**src/rtl/jtsdram_test_seq.sv**
```systemverilog
`default_nettype none
// ============================================================================
// jtsdram_test_seq : launches the JTSDRAM bank checkers one at a time or all
//                    together, repeats passes and collects sticky results.
// Revision: 1.0
// ============================================================================
module jtsdram_test_seq #(
    parameter int BANKS = 4,
    parameter int TOW   = 24
) (
    input  logic             clk,
    input  logic             rst,
    input  logic             go,
    input  logic             abort,
    input  logic [BANKS-1:0] mask,
    input  logic             concurrent,
    input  logic             slow_en,
    input  logic [7:0]       npass,
    input  logic [BANKS-1:0] bank_done,
    input  logic [BANKS-1:0] bank_bad,
    output logic [BANKS-1:0] start,
    output logic             slow,
    output logic             busy,
    output logic             finished,
    output logic [7:0]       pass_cnt,
    output logic [BANKS-1:0] bad_flags,
    output logic [BANKS-1:0] tout_flags,
    output logic [1:0]       cur_bank,
    output logic             ok
);

    typedef enum logic [2:0] {
        S_IDLE   = 3'd0,
        S_LAUNCH = 3'd1,
        S_ARM    = 3'd2,
        S_WAIT   = 3'd3,
        S_NEXT   = 3'd4,
        S_FINISH = 3'd5
    } state_t;

    localparam logic [TOW-1:0] c_tout_max = '1;

    function automatic logic [1:0] lowest(input logic [BANKS-1:0] v);
        lowest = 2'd0;
        for (int i = BANKS - 1; i >= 0; i--)
            if (v[i]) lowest = 2'(i);
    endfunction

    function automatic logic [BANKS-1:0] onehot(input logic [1:0] b);
        onehot = '0;
        for (int i = 0; i < BANKS; i++)
            if (b == 2'(i)) onehot[i] = 1'b1;
    endfunction

    function automatic logic [BANKS-1:0] above(input logic [1:0] b);
        above = '0;
        for (int i = 0; i < BANKS; i++)
            if (2'(i) > b) above[i] = 1'b1;
    endfunction

    state_t           r_state, w_state_n;
    logic [BANKS-1:0] r_mask, w_mask_n;
    logic             r_conc, w_conc_n;
    logic             r_slow_en, w_slow_en_n;
    logic [7:0]       r_npass, w_npass_n;
    logic [TOW-1:0]   r_tcnt, w_tcnt_n, w_tcnt_inc;

    logic [BANKS-1:0] r_start, w_start_n;
    logic             r_slow, w_slow_n;
    logic             r_busy, w_busy_n;
    logic             r_fin, w_fin_n;
    logic [7:0]       r_pass, w_pass_n, w_pass_inc;
    logic [BANKS-1:0] r_bad, w_bad_n;
    logic [BANKS-1:0] r_tout, w_tout_n;
    logic [1:0]       r_cur, w_cur_n;
    logic             r_ok, w_ok_n;

    logic [BANKS-1:0] w_cur_oh, w_launch, w_pending, w_higher;

    always_comb begin
        w_state_n   = r_state;
        w_mask_n    = r_mask;
        w_conc_n    = r_conc;
        w_slow_en_n = r_slow_en;
        w_npass_n   = r_npass;
        w_tcnt_n    = r_tcnt;
        w_start_n   = '0;
        w_slow_n    = r_slow;
        w_pass_n    = r_pass;
        w_bad_n     = r_bad;
        w_tout_n    = r_tout;
        w_cur_n     = r_cur;

        w_cur_oh   = onehot(r_cur);
        // Timed-out banks are never relaunched; their slot simply completes.
        w_launch   = r_conc ? (r_mask & ~r_tout) : (w_cur_oh & ~r_tout);
        w_pending  = r_conc ? (r_mask & ~r_tout & ~bank_done) : (w_cur_oh & ~bank_done);
        w_higher   = r_mask & above(r_cur);
        w_tcnt_inc = (r_tcnt == c_tout_max) ? r_tcnt : r_tcnt + 1'b1;
        w_pass_inc = (r_pass == 8'hFF) ? r_pass : r_pass + 8'd1;

        case (r_state)
            S_IDLE, S_FINISH: begin
                if (go) begin
                    w_mask_n    = mask;
                    w_conc_n    = concurrent;
                    w_slow_en_n = slow_en;
                    w_npass_n   = npass;
                    w_pass_n    = 8'd0;
                    w_bad_n     = '0;
                    w_tout_n    = '0;
                    w_slow_n    = 1'b0;
                    w_cur_n     = concurrent ? 2'd0 : lowest(mask);
                    w_state_n   = (mask == '0) ? S_FINISH : S_LAUNCH;
                end
            end
            S_LAUNCH: begin
                w_tcnt_n  = '0;
                w_start_n = w_launch;
                w_state_n = (w_launch == '0) ? S_NEXT : S_ARM;
            end
            // Checkers clear done on the edge that samples start, so done is
            // not trustworthy until the following cycle.
            S_ARM: w_state_n = S_WAIT;
            S_WAIT: begin
                w_bad_n  = r_bad | (bank_bad & r_mask);
                w_tcnt_n = w_tcnt_inc;
                if (w_pending == '0) begin
                    w_state_n = S_NEXT;
                end else if (w_tcnt_inc == c_tout_max) begin
                    w_tout_n  = r_tout | w_pending;
                    w_state_n = S_NEXT;
                end
            end
            S_NEXT: begin
                if (!r_conc && w_higher != '0) begin
                    w_cur_n   = lowest(w_higher);
                    w_state_n = S_LAUNCH;
                end else begin
                    w_pass_n = w_pass_inc;
                    if (r_npass != 8'd0 && w_pass_inc >= r_npass) begin
                        w_state_n = S_FINISH;
                    end else begin
                        w_cur_n   = r_conc ? 2'd0 : lowest(r_mask);
                        w_slow_n  = r_slow_en & w_pass_inc[0];
                        w_state_n = S_LAUNCH;
                    end
                end
            end
            default: w_state_n = S_IDLE;
        endcase

        if (abort) begin
            w_state_n = S_IDLE;
            w_start_n = '0;
            w_slow_n  = 1'b0;
        end

        w_busy_n = (w_state_n != S_IDLE) && (w_state_n != S_FINISH);
        w_fin_n  = (r_state == S_FINISH) && !go && !abort;
        w_ok_n   = w_fin_n && (w_bad_n == '0) && (w_tout_n == '0);
    end

    always_ff @(posedge clk or posedge rst) begin
        if (rst) begin
            r_state   <= S_IDLE;
            r_mask    <= '0;
            r_conc    <= 1'b0;
            r_slow_en <= 1'b0;
            r_npass   <= 8'd0;
            r_tcnt    <= '0;
            r_start   <= '0;
            r_slow    <= 1'b0;
            r_busy    <= 1'b0;
            r_fin     <= 1'b0;
            r_pass    <= 8'd0;
            r_bad     <= '0;
            r_tout    <= '0;
            r_cur     <= 2'd0;
            r_ok      <= 1'b0;
        end else begin
            r_state   <= w_state_n;
            r_mask    <= w_mask_n;
            r_conc    <= w_conc_n;
            r_slow_en <= w_slow_en_n;
            r_npass   <= w_npass_n;
            r_tcnt    <= w_tcnt_n;
            r_start   <= w_start_n;
            r_slow    <= w_slow_n;
            r_busy    <= w_busy_n;
            r_fin     <= w_fin_n;
            r_pass    <= w_pass_n;
            r_bad     <= w_bad_n;
            r_tout    <= w_tout_n;
            r_cur     <= w_cur_n;
            r_ok      <= w_ok_n;
        end
    end

    assign start      = r_start;
    assign slow       = r_slow;
    assign busy       = r_busy;
    assign finished   = r_fin;
    assign pass_cnt   = r_pass;
    assign bad_flags  = r_bad;
    assign tout_flags = r_tout;
    assign cur_bank   = r_cur;
    assign ok         = r_ok;

endmodule
`default_nettype wire
```
**config.mk**
```make
export PLATFORM = ihp-sg13g2
export DESIGN_NAME = jtsdram_test_seq
export DESIGN_NICKNAME = d
export VERILOG_FILES = /design/src/rtl/jtsdram_test_seq.sv
export SDC_FILE = /design/constraint.sdc
export NUM_CORES = 1
export LEC_CHECK = 0
export BUFFER_PORTS_ARGS = -buffer_cell sg13g2_buf_2
export CAP_MARGIN = 20
export CORE_MARGIN = 20
export CORE_UTILIZATION = 55
export DETAILED_ROUTE_END_ITERATION = 10
export HOLD_SLACK_MARGIN = 0.02
export PLACE_DENSITY = 0.86
export SYNTH_ARGS = -nofsm -noshare
export SYNTH_HDL_FRONTEND = slang
export SYNTH_SLANG_ARGS = --single-unit
```
**constraint.sdc**
```tcl
create_clock -name clk -period 2.3 [get_ports clk]
set_clock_uncertainty 0.05 [all_clocks]
set_input_delay 0.115 -clock clk [delete_from_list [all_inputs] [get_ports clk]]
set_output_delay 0.115 -clock clk [all_outputs]
set_load 0.02 [all_outputs]
```
==> results.sh, run 1 <==
export IMPL_period_needed_ps=2080
export IMPL_final_util_pct=66.4
export IMPL_clk_latency_ps=330
export IMPL_portBuffers=51
export IMPL_drtAntennaViolNets=0
export IMPL_h_tree_depth=4
export IMPL_drt_iter0_drc=357
export IMPL_cts_resized=0
export IMPL_initial_core_util_pct=56.6
export IMPL_nWellTaps=0
export IMPL_worst_setup_path_start_kind="flip-flop"
export IMPL_critPathLaunch="r_tcnt[0]$_DFFE_PP0P_"
export IMPL_grt_remaining_overflow=0
export IMPL_rsz0062_at_grt="false"
export IMPL_fill_cells=633
export IMPL_drc=0
export IMPL_yosys_cell_types_count=30
export IMPL_first_global_vias=3977
export IMPL_path_clk_slew_ps=40
export IMPL_syn_area_um2=7430
export IMPL_gr_max_usage_layer="Metal2"
export IMPL_status="complete, but fails checks"
export IMPL_firstDrtPassIters=4
export IMPL_antenna_found_initial=0
export IMPL_final_max_slew_viol_count=0
export IMPL_peakVddDrop_mv=5.34
export IMPL_vias=4225
export IMPL_cts_setup_buffers=0
export IMPL_cts_root_buf="buf_4"
export IMPL_cts_sinks=67
export IMPL_crit_path_end_kind="flip-flop"
export IMPL_dp_hpwl_um=11500
export IMPL_grt_usage_pct=9.05
export IMPL_critPathCapture="ok$_DFF_PP0_"
export IMPL_grt_max_degree=17
export IMPL_power_leakage_nw=332
export IMPL_cp_required_ps=2460
export IMPL_crit_type="flip-flop to flip-flop"
export IMPL_syn_nets=543
export IMPL_dieHeight_um=156
export IMPL_final_common_cell="dfrbpq_1"
export IMPL_grt_pass1_wl_um=25500
export IMPL_tns_ps=0
export IMPL_use_metal2_pct=25.8
export IMPL_vias_per_cell=6.79
export IMPL_drt_wl_total_um=15800
export IMPL_metal3_usage_pct=11.9
export IMPL_hold_violations=0
export IMPL_clock_path_buffers=2
export IMPL_hp_class="input pin to async pin"
export IMPL_rows=30
export IMPL_drv_fanout=1
export IMPL_final_cell_mix="67 x dfrbpq_1, 52 x buf_2, 51 x inv_1, 51 x a21oi_1, 50 x o21ai_1"
export IMPL_diodes=0
export IMPL_cap_violations=0
export IMPL_rrSetupSlack_ps=220
export IMPL_reg2reg_from="r_tcnt[0]$_DFFE_PP0P_"
export IMPL_setup_viol=0
export IMPL_yosys_warnings=1
export IMPL_wire_per_inst_um=25.5
export IMPL_fp_dieW_um=156
export IMPL_io_pins=52
export IMPL_synth_area_per_cell_um2=14.4
export IMPL_relSlewSlack_pct=86.0
export IMPL_metal4_usage_pct=0.305
export IMPL_routabilityCongestion=0.511
export IMPL_cp_max_fo=8
export IMPL_seq_area_frac_synth_pct=44.2
export IMPL_fin_crit_sh_pct=90.3
export IMPL_multi_input_area_um2=3600
export IMPL_fin_nets=637
export IMPL_dieArea_um2=24400
export IMPL_area_delta_synth_final_pct=17.2
export IMPL_core_area_um2=13100
export IMPL_ys_ff_latch=67
export IMPL_power_density_nw_per_um2=465
export IMPL_worst_pin_slew_ps=350
export IMPL_violations="max-fanout violations"
export IMPL_cts_tree="done"
export IMPL_rr_endpoint="ok$_DFF_PP0_"
export IMPL_synth_flop_cell="dfrbpq_1"
export IMPL_arrival_ps=2240
export IMPL_ff_latch_area_um2=3280
export IMPL_numCtsBuffers=17
export IMPL_drive_gt1_share_pct=11.6
export IMPL_fmax_ghz=0.481
export IMPL_reg2regPathDepth=8
export IMPL_netlist_instances=517
## cell usage after synthesis (14+ instances only)
master / number / area (um^2)
nand2b_1: 18 / 163
nand2_1: 47 / 341
inv_1: 38 / 207
buf_1: 39 / 283
nand4_1: 15 / 163
a22oi_1: 18 / 195
nand3_1: 28 / 254
dfrbpq_1: 67 / 3280
nor4_1: 14 / 152
a21oi_1: 51 / 463
o21ai_1: 50 / 454
nor2_1: 30 / 218
and2_1: 14 / 127
## layer usage
layer,wire (um),up-vias
Metal1,-,2059
Metal2,8670,1943
Metal3,5980,219
Metal4,1170,4
Metal5,23,-
## registers in the layout, indices dropped and copies added (netlist names), 2 cells and up
register	cells
r_npass	8
bad_flags	4
r_state	3
pass_cnt	8
tout_flags	4
cur_bank	2
r_mask	4
start	4
r_tcnt	24
## cell type report
| cell class | instances | share of cell area (%) |
|---|---|---|
| Clock inverter | 13 | 0.813 |
| Clock buffer | 17 | 4.50 |
| Sequential cell | 67 | 37.7 |
| Timing Repair Buffer | 117 | 13.2 |
| Inverter | 38 | 2.38 |
| Multi-Input combinational cell | 370 | 41.4 |
## critical path, stage by stage (launching register included)
cell and delay, ps:
dfrbpq_1 240, nand3_1 310, nor3_2 310, nand4_1 280, nor4_2 220, o21ai_1 140, or3_1 190, o21ai_1 140
nor4_1 70
## metrics by stage
step           instance area (um^2)  hold WS, ps  worst slack [ps]  power, mW  instances
2_1_floorplan                  7430          161               546       2.82        517
3_3_place_gp                   7870          226               458       3.09        569
3_5_place_dp                   7870          231               330       3.13        569
4_1_cts                        8710         50.8               317       4.03        622
5_1_grt                        8710         70.8               127       4.25        622
6_report                       8710         82.8               223       4.05        622
## repair_timing
action / in CTS / in global routing
endpoints found under the hold margin: 24 / 0
setup endpoints to repair: 0 / 0
hold buffers: 23 / 0
## cell families after synthesis
family,after synthesis,share of synthesized area [%]
XOR/XNOR,2,0.391
AO/OA/AOI/OAI,136,18.0
buffers and inverters,80,7.30
multiplexers,9,2.20
flip-flops,67,44.2
AND/OR/NAND/NOR,223,27.9
## report_power, final
part | total, mW | switching [mW] | internal (mW)
logic | 1.15 | 0.687 | 0.459
clock network | 0.878 | 0.338 | 0.540
registers | 2.03 | 0.161 | 1.87
## worst min-delay path by stage
stage                               to  cells past startpoint
6_report       pass_cnt[4]$_DFFE_PP0P_                      2
4_1_cts             finished$_DFF_PP0_                      4
5_1_grt             finished$_DFF_PP0_                      4
2_1_floorplan       r_conc$_DFFE_PP0P_                      2
3_3_place_gp    r_npass[7]$_DFFE_PP0P_                      3
3_5_place_dp    r_npass[4]$_DFFE_PP0P_                      3
Power figures use the tool's default switching activity.
==> run 2, diff against run 1 <==
==> constraint.sdc (replaced) <==
create_clock -name clk -period 2.3 [get_ports clk]
set_clock_uncertainty 0.05 [all_clocks]
set_input_delay 0.69 -clock clk [delete_from_list [all_inputs] [get_ports clk]]
set_output_delay 0.69 -clock clk [all_outputs]
set_load 0.02 [all_outputs]
==> run 2 against run 1 <==
  * The flow still finishes with violations (max-fanout violations)
  * Die area unchanged
  * Final area down 4.1%
  * Total power shrank 0.44%
  * Fmax rose by 1.1%
  * First-iteration DRC count decreased by 14%
  * Via count fell by 1.8%
  * Critical path depth grew 2
  * Global-route usage fell by 0.18 points
  * Critical endpoint is now busy$_DFF_PP0_
==> results.sh, run 2 (synthesis results as in run 1) <==
export IMPL_drc=0
export IMPL_multi_input_area_um2=3600
export IMPL_cap_violations=0
export IMPL_p_switching_mw=1.18
export IMPL_grt_max_degree=17
export IMPL_power_internal_mw=2.85
export IMPL_first_global_vias=3998
export IMPL_cp_max_fo=8
export IMPL_diodes=0
export IMPL_grt_usage_pct=8.87
export IMPL_rr_endpoint="busy$_DFF_PP0_"
export IMPL_rows=30
export IMPL_final_cell_mix="67 x dfrbpq_1, 55 x buf_2, 51 x inv_1, 51 x a21oi_1, 50 x o21ai_1"
export IMPL_h_tree_depth=4
export IMPL_power_leakage_nw=344
export IMPL_fin_cells=601
export IMPL_vias=4147
export IMPL_dp_hpwl_um=11700
export IMPL_fin_nets=616
export IMPL_seq_power_share_pct=49.9
export IMPL_io_pins=52
export IMPL_cts_tree="done"
export IMPL_core_area_um2=13100
export IMPL_drv_fanout=1
export IMPL_ff_latch_area_um2=3280
export IMPL_reg2reg_from="pass_cnt[2]$_DFFE_PP0P_"
export IMPL_hold_end="pass_cnt[5]$_DFFE_PP0P_"
export IMPL_fp_dieW_um=156
export IMPL_grt_pass1_wl_um=25200
export IMPL_area_delta_synth_final_pct=12.4
export IMPL_tns_ps=0
export IMPL_path_clk_slew_ps=40
export IMPL_cp_required_ps=2470
export IMPL_cts_setup_buffers=0
export IMPL_firstDrtPassIters=4
export IMPL_violations="max-fanout violations"
export IMPL_status="complete, but fails checks"
export IMPL_place_inst=571
export IMPL_clock_path_buffers=2
export IMPL_largest_reg_flops=24
export IMPL_regMostFlops="r_tcnt"
export IMPL_pwr_share_clk_pct=22.1
export IMPL_vias_per_cell=6.90
export IMPL_worst_setup_path_start_kind="flip-flop"
export IMPL_drt_iter0_drc=308
export IMPL_reg2regPathDepth=10
export IMPL_cts_root_buf="buf_4"
export IMPL_peakVddDrop_mv=7.31
export IMPL_drive_gt1_share_pct=12.5
export IMPL_wire_per_inst_um=25.6
export IMPL_drtAntennaViolNets=0
export IMPL_fin_crit_sh_pct=89.3
export IMPL_period_needed_ps=2060
export IMPL_fmax_ghz=0.487
export IMPL_final_max_slew_viol_count=0
export IMPL_hold_violations=0
export IMPL_numCtsBuffers=17
export IMPL_dieArea_um2=24400
export IMPL_switching_share_pct=29.3
export IMPL_final_cell_area_um2=8350
export IMPL_rsz0062_at_grt="false"
export IMPL_antenna_found_initial=0
export IMPL_final_common_cell="dfrbpq_1"
export IMPL_cts_sinks=67
export IMPL_dpl_instance_area_um2=7890
export IMPL_hold_path_cell_count=2
export IMPL_relSlewSlack_pct=86.2
export IMPL_setup_viol=0
export IMPL_worst_pin_slew_ps=347
export IMPL_crit_type="flip-flop to flip-flop"
export IMPL_fill_cells=673
export IMPL_routabilityCongestion=0.509
export IMPL_pwr_share_comb_pct=28.0
export IMPL_cts_resized=0
export IMPL_nWellTaps=0
export IMPL_hp_class="flip-flop to flip-flop"
export IMPL_arrival_ps=2220
export IMPL_crit_path_end_kind="flip-flop"
export IMPL_hold_start="pass_cnt[5]$_DFFE_PP0P_"
export IMPL_power_density_nw_per_um2=483
export IMPL_clk_latency_ps=340
export IMPL_portBuffers=51
export IMPL_drt_wl_total_um=15400
export IMPL_rrSetupSlack_ps=240
export IMPL_postCtsHoldBufs=0
export IMPL_initial_core_util_pct=56.6
export IMPL_dieHeight_um=156
export IMPL_grt_remaining_overflow=0
## run 2: changes by cell type in the layout (fill, tap and decap cells not counted)
cell | before | now
buf_1 | 42 | 41
dlygate4sd3_1 | 23 | 0
buf_2 | 52 | 55
## run 2: metal layers
layer   global-route usage, %  vias to the layer above  wire length (um)
Metal5                      0                        -                 8
Metal4                  0.362                        2              1170
Metal3                   12.4                      202              6110
Metal2                   24.2                     1924              8110
Metal1                      -                     2019                 -
## run 2: critical path, stage by stage, from the launching register on
cell      delay, ps
dfrbpq_1        270
and4_1          290
buf_1           170
buf_1           150
nor3_1           70
o21ai_1         100
nand4_1         190
nor4_1          270
nor4_1          150
mux2_1          160
nand3_1          70
## run 2: worst max-delay path by stage
stage / slack, ps / startpoint / end / cells past startpoint
global route: 70 / pass_cnt[2]$_DFFE_PP0P_ / cur_bank[0]$_DFFE_PP0P_ / 10
finish: 240 / pass_cnt[2]$_DFFE_PP0P_ / busy$_DFF_PP0_ / 10
detailed placement: 320 / pass_cnt[2]$_DFFE_PP0P_ / busy$_DFF_PP0_ / 10
CTS: 300 / pass_cnt[2]$_DFFE_PP0P_ / busy$_DFF_PP0_ / 10
global placement: 400 / pass_cnt[1]$_DFFE_PP0P_ / busy$_DFF_PP0_ / 10
floorplan: 180 / rst / bad_flags[0]$_DFF_PP0_ / 1
## run 2: layout make-up
| cell class | count | share of cell area [%] |
|---|---|---|
| inverter | 38 | 2.48 |
| clock inverter | 13 | 0.847 |
| multi-input combinational | 370 | 43.1 |
| timing repair buffer | 96 | 9.54 |
| clock buffer | 17 | 4.69 |
| sequential | 67 | 39.3 |
## run 2: power by group through the flow
stage,sequential [mW],clock (mW),combinational [mW]
6_report,2.01,0.890,1.13
5_1_grt,2.03,0.956,1.26
4_1_cts,2.01,0.902,1.12
3_5_place_dp,2.03,0,1.12
3_3_place_gp,2.02,0,1.07
2_1_floorplan,1.97,0,0.845
## run 2: per-stage QoR
| step | util [%] | setup WS [ps] | hold slack [ps] | total power, mW |
|---|---|---|---|---|
| after global routing | 63.7 | 71.3 | 291 | 4.25 |
| final | 63.7 | 245 | 244 | 4.03 |
| after CTS | 63.7 | 300 | 245 | 4.04 |
| after floorplan | - | 181 | 227 | 2.82 |
| after detailed placement | 60.1 | 319 | 236 | 3.14 |
| after global placement | 60.1 | 404 | 239 | 3.09 |
==> run 3, diff against run 2 <==
Settings changed: CELL_PAD_IN_SITES_DETAIL_PLACEMENT set to 1, CELL_PAD_IN_SITES_GLOBAL_PLACEMENT set to 2, CORE_UTILIZATION 55 to 38, PLACE_DENSITY 0.86 to 0.91.
==> run 3 against run 2 <==
  * The run still ends with max-fanout violations unresolved
  * Sequential power about the same
  * First-iteration DRC count fell by 46%
  * Fmax is 2.8% higher
  * Cell count up 0.17%
  * Routed wire length grew 13%
  * Via count decreased by 5.2%
  * Critical path type unchanged
  * Largest power group unchanged
==> results.sh, run 3 (synthesis results as in run 1) <==
export IMPL_antenna_found_initial=0
export IMPL_io_pins=52
export IMPL_rsz0062_at_grt="false"
export IMPL_wire_per_inst_um=28.9
export IMPL_core_area_um2=18900
export IMPL_worst_setup_path_start_kind="flip-flop"
export IMPL_crit_path_end_kind="flip-flop"
export IMPL_multi_input_area_um2=3600
export IMPL_drt_iter0_drc=165
export IMPL_hp_class="flip-flop to flip-flop"
export IMPL_fmax_ghz=0.500
export IMPL_final_setup_worst_slack_ps=301
export IMPL_drv_fanout=1
export IMPL_largest_reg_flops=24
export IMPL_postCtsHoldBufs=0
export IMPL_ff_latch_area_um2=3280
export IMPL_h_tree_depth=4
export IMPL_final_max_slew_viol_count=0
export IMPL_initial_core_util_pct=39.2
export IMPL_dieArea_um2=32300
export IMPL_cts_tree="done"
export IMPL_numCtsBuffers=17
export IMPL_p_switching_mw=1.33
export IMPL_nWellTaps=0
export IMPL_drive_gt1_share_pct=12.3
export IMPL_cap_violations=0
export IMPL_arrival_ps=2120
export IMPL_fin_cells=602
export IMPL_tns_ps=0
export IMPL_vias_per_cell=6.53
export IMPL_drt_wl_total_um=17400
export IMPL_first_global_vias=4165
export IMPL_fin_nets=617
export IMPL_firstDrtPassIters=5
export IMPL_cts_setup_buffers=0
export IMPL_seq_power_share_pct=42.8
export IMPL_power_leakage_nw=627
export IMPL_final_util_pct=46.0
export IMPL_setup_viol=0
export IMPL_diodes=0
export IMPL_clock_path_buffers=2
export IMPL_worst_pin_slew_ps=400
export IMPL_routabilityCongestion=0.491
export IMPL_cts_root_buf="buf_8"
export IMPL_dp_hpwl_um=13400
export IMPL_path_clk_slew_ps=30
export IMPL_cp_required_ps=2420
export IMPL_grt_max_degree=17
export IMPL_period_needed_ps=2000
export IMPL_fill_cells=1342
export IMPL_power_density_nw_per_um2=539
export IMPL_place_inst=572
export IMPL_crit_type="flip-flop to flip-flop"
export IMPL_peakVddDrop_mv=12.8
export IMPL_grt_usage_pct=7.47
export IMPL_switching_share_pct=28.2
export IMPL_status="complete, but fails checks"
export IMPL_cts_sinks=67
export IMPL_pre_cts_ws_ps=340
export IMPL_vias=3933
export IMPL_regMostFlops="r_tcnt"
export IMPL_portBuffers=51
export IMPL_rrSetupSlack_ps=300
export IMPL_grt_pass1_wl_um=27600
export IMPL_area_delta_synth_final_pct=17.3
export IMPL_rows=36
export IMPL_final_cell_mix="67 x dfrbpq_1, 54 x buf_2, 51 x inv_1, 51 x a21oi_1, 50 x o21ai_1"
export IMPL_cts_resized=0
export IMPL_dieHeight_um=180
export IMPL_clk_latency_ps=300
export IMPL_cp_max_fo=8
export IMPL_grt_remaining_overflow=0
export IMPL_violations="max-fanout violations"
export IMPL_pwr_share_comb_pct=25.2
export IMPL_fin_crit_sh_pct=86.9
export IMPL_relSlewSlack_pct=84.1
export IMPL_hold_violations=0
export IMPL_final_common_cell="dfrbpq_1"
export IMPL_drtAntennaViolNets=0
export IMPL_drc=0
export IMPL_pwr_share_clk_pct=32.0
export IMPL_power_internal_mw=3.37
export IMPL_fp_dieW_um=180
[run 3: changes by cell type in the layout (fill, tap and decap cells not counted)]
cell    previous run  this run
buf_4              1         0
buf_16             0        16
buf_2             55        54
buf_1             41        43
buf_8             16         1
[run 3: per-layer routing]
metal / wire (um) / up-vias / global-route usage, %
Metal4: 149 / 0 / 0
Metal2: 9700 / 1876 / 19.2
Metal3: 7530 / 36 / 11.5
Metal5: 0 / - / 0
Metal1: - / 2021 / -
[run 3: power by group through the flow]
| stage | clock [mW] | combinational (mW) | sequential, mW |
|---|---|---|---|
| 2_1_floorplan | 0 | 0.845 | 1.97 |
| 3_3_place_gp | 0 | 1.14 | 2.02 |
| 3_5_place_dp | 0 | 1.17 | 2.03 |
| 4_1_cts | 1.52 | 1.18 | 2.01 |
| 5_1_grt | 1.57 | 1.32 | 2.04 |
| 6_report | 1.50 | 1.18 | 2.01 |
[run 3: layout make-up]
cell class	instances	area share, %
repair buffers	97	9.20
clock buffers	17	8.60
multi-input cells	370	41.3
clock inverters	13	0.812
flip-flops and latches	67	37.7
inverters	38	2.37
[run 3: worst max-delay path, stage by stage (launching register included)]
cell and delay (ps):
dfrbpq_1 230, nand3_1 290, nor4_1 420, xnor2_1 180, or4_1 140, a21oi_1 70, nor4_1 230, mux2_1 220
nand3_1 40
[run 3: final timing paths]
| kind | from | cells after the start | endpoint |
|---|---|---|---|
| setup / recovery | r_tcnt[0]$_DFFE_PP0P_ | 8 | busy$_DFF_PP0_ |
| hold / removal | r_tcnt[19]$_DFFE_PP0P_ | 2 | r_tcnt[19]$_DFFE_PP0P_ |
| setup reg to reg | r_tcnt[0]$_DFFE_PP0P_ | 8 | busy$_DFF_PP0_ |
| hold reg to reg | r_tcnt[19]$_DFFE_PP0P_ | 2 | r_tcnt[19]$_DFFE_PP0P_ |
| max in group asynchronous | rst | 4 | r_npass[1]$_DFFE_PP0P_ |
| min in group asynchronous | rst | 2 | tout_flags[0]$_DFF_PP0_ |
[run 3: metrics by stage]
| stage | power [mW] | cell area (um^2) | hold slack (ps) |
|---|---|---|---|
| after global placement | 3.15 | 7890 | 244 |
| after global routing | 4.92 | 8710 | 272 |
| after floorplan | 2.82 | 7430 | 227 |
| after detailed placement | 3.20 | 7890 | 244 |
| after CTS | 4.71 | 8710 | 253 |
| final | 4.70 | 8710 | 255 |
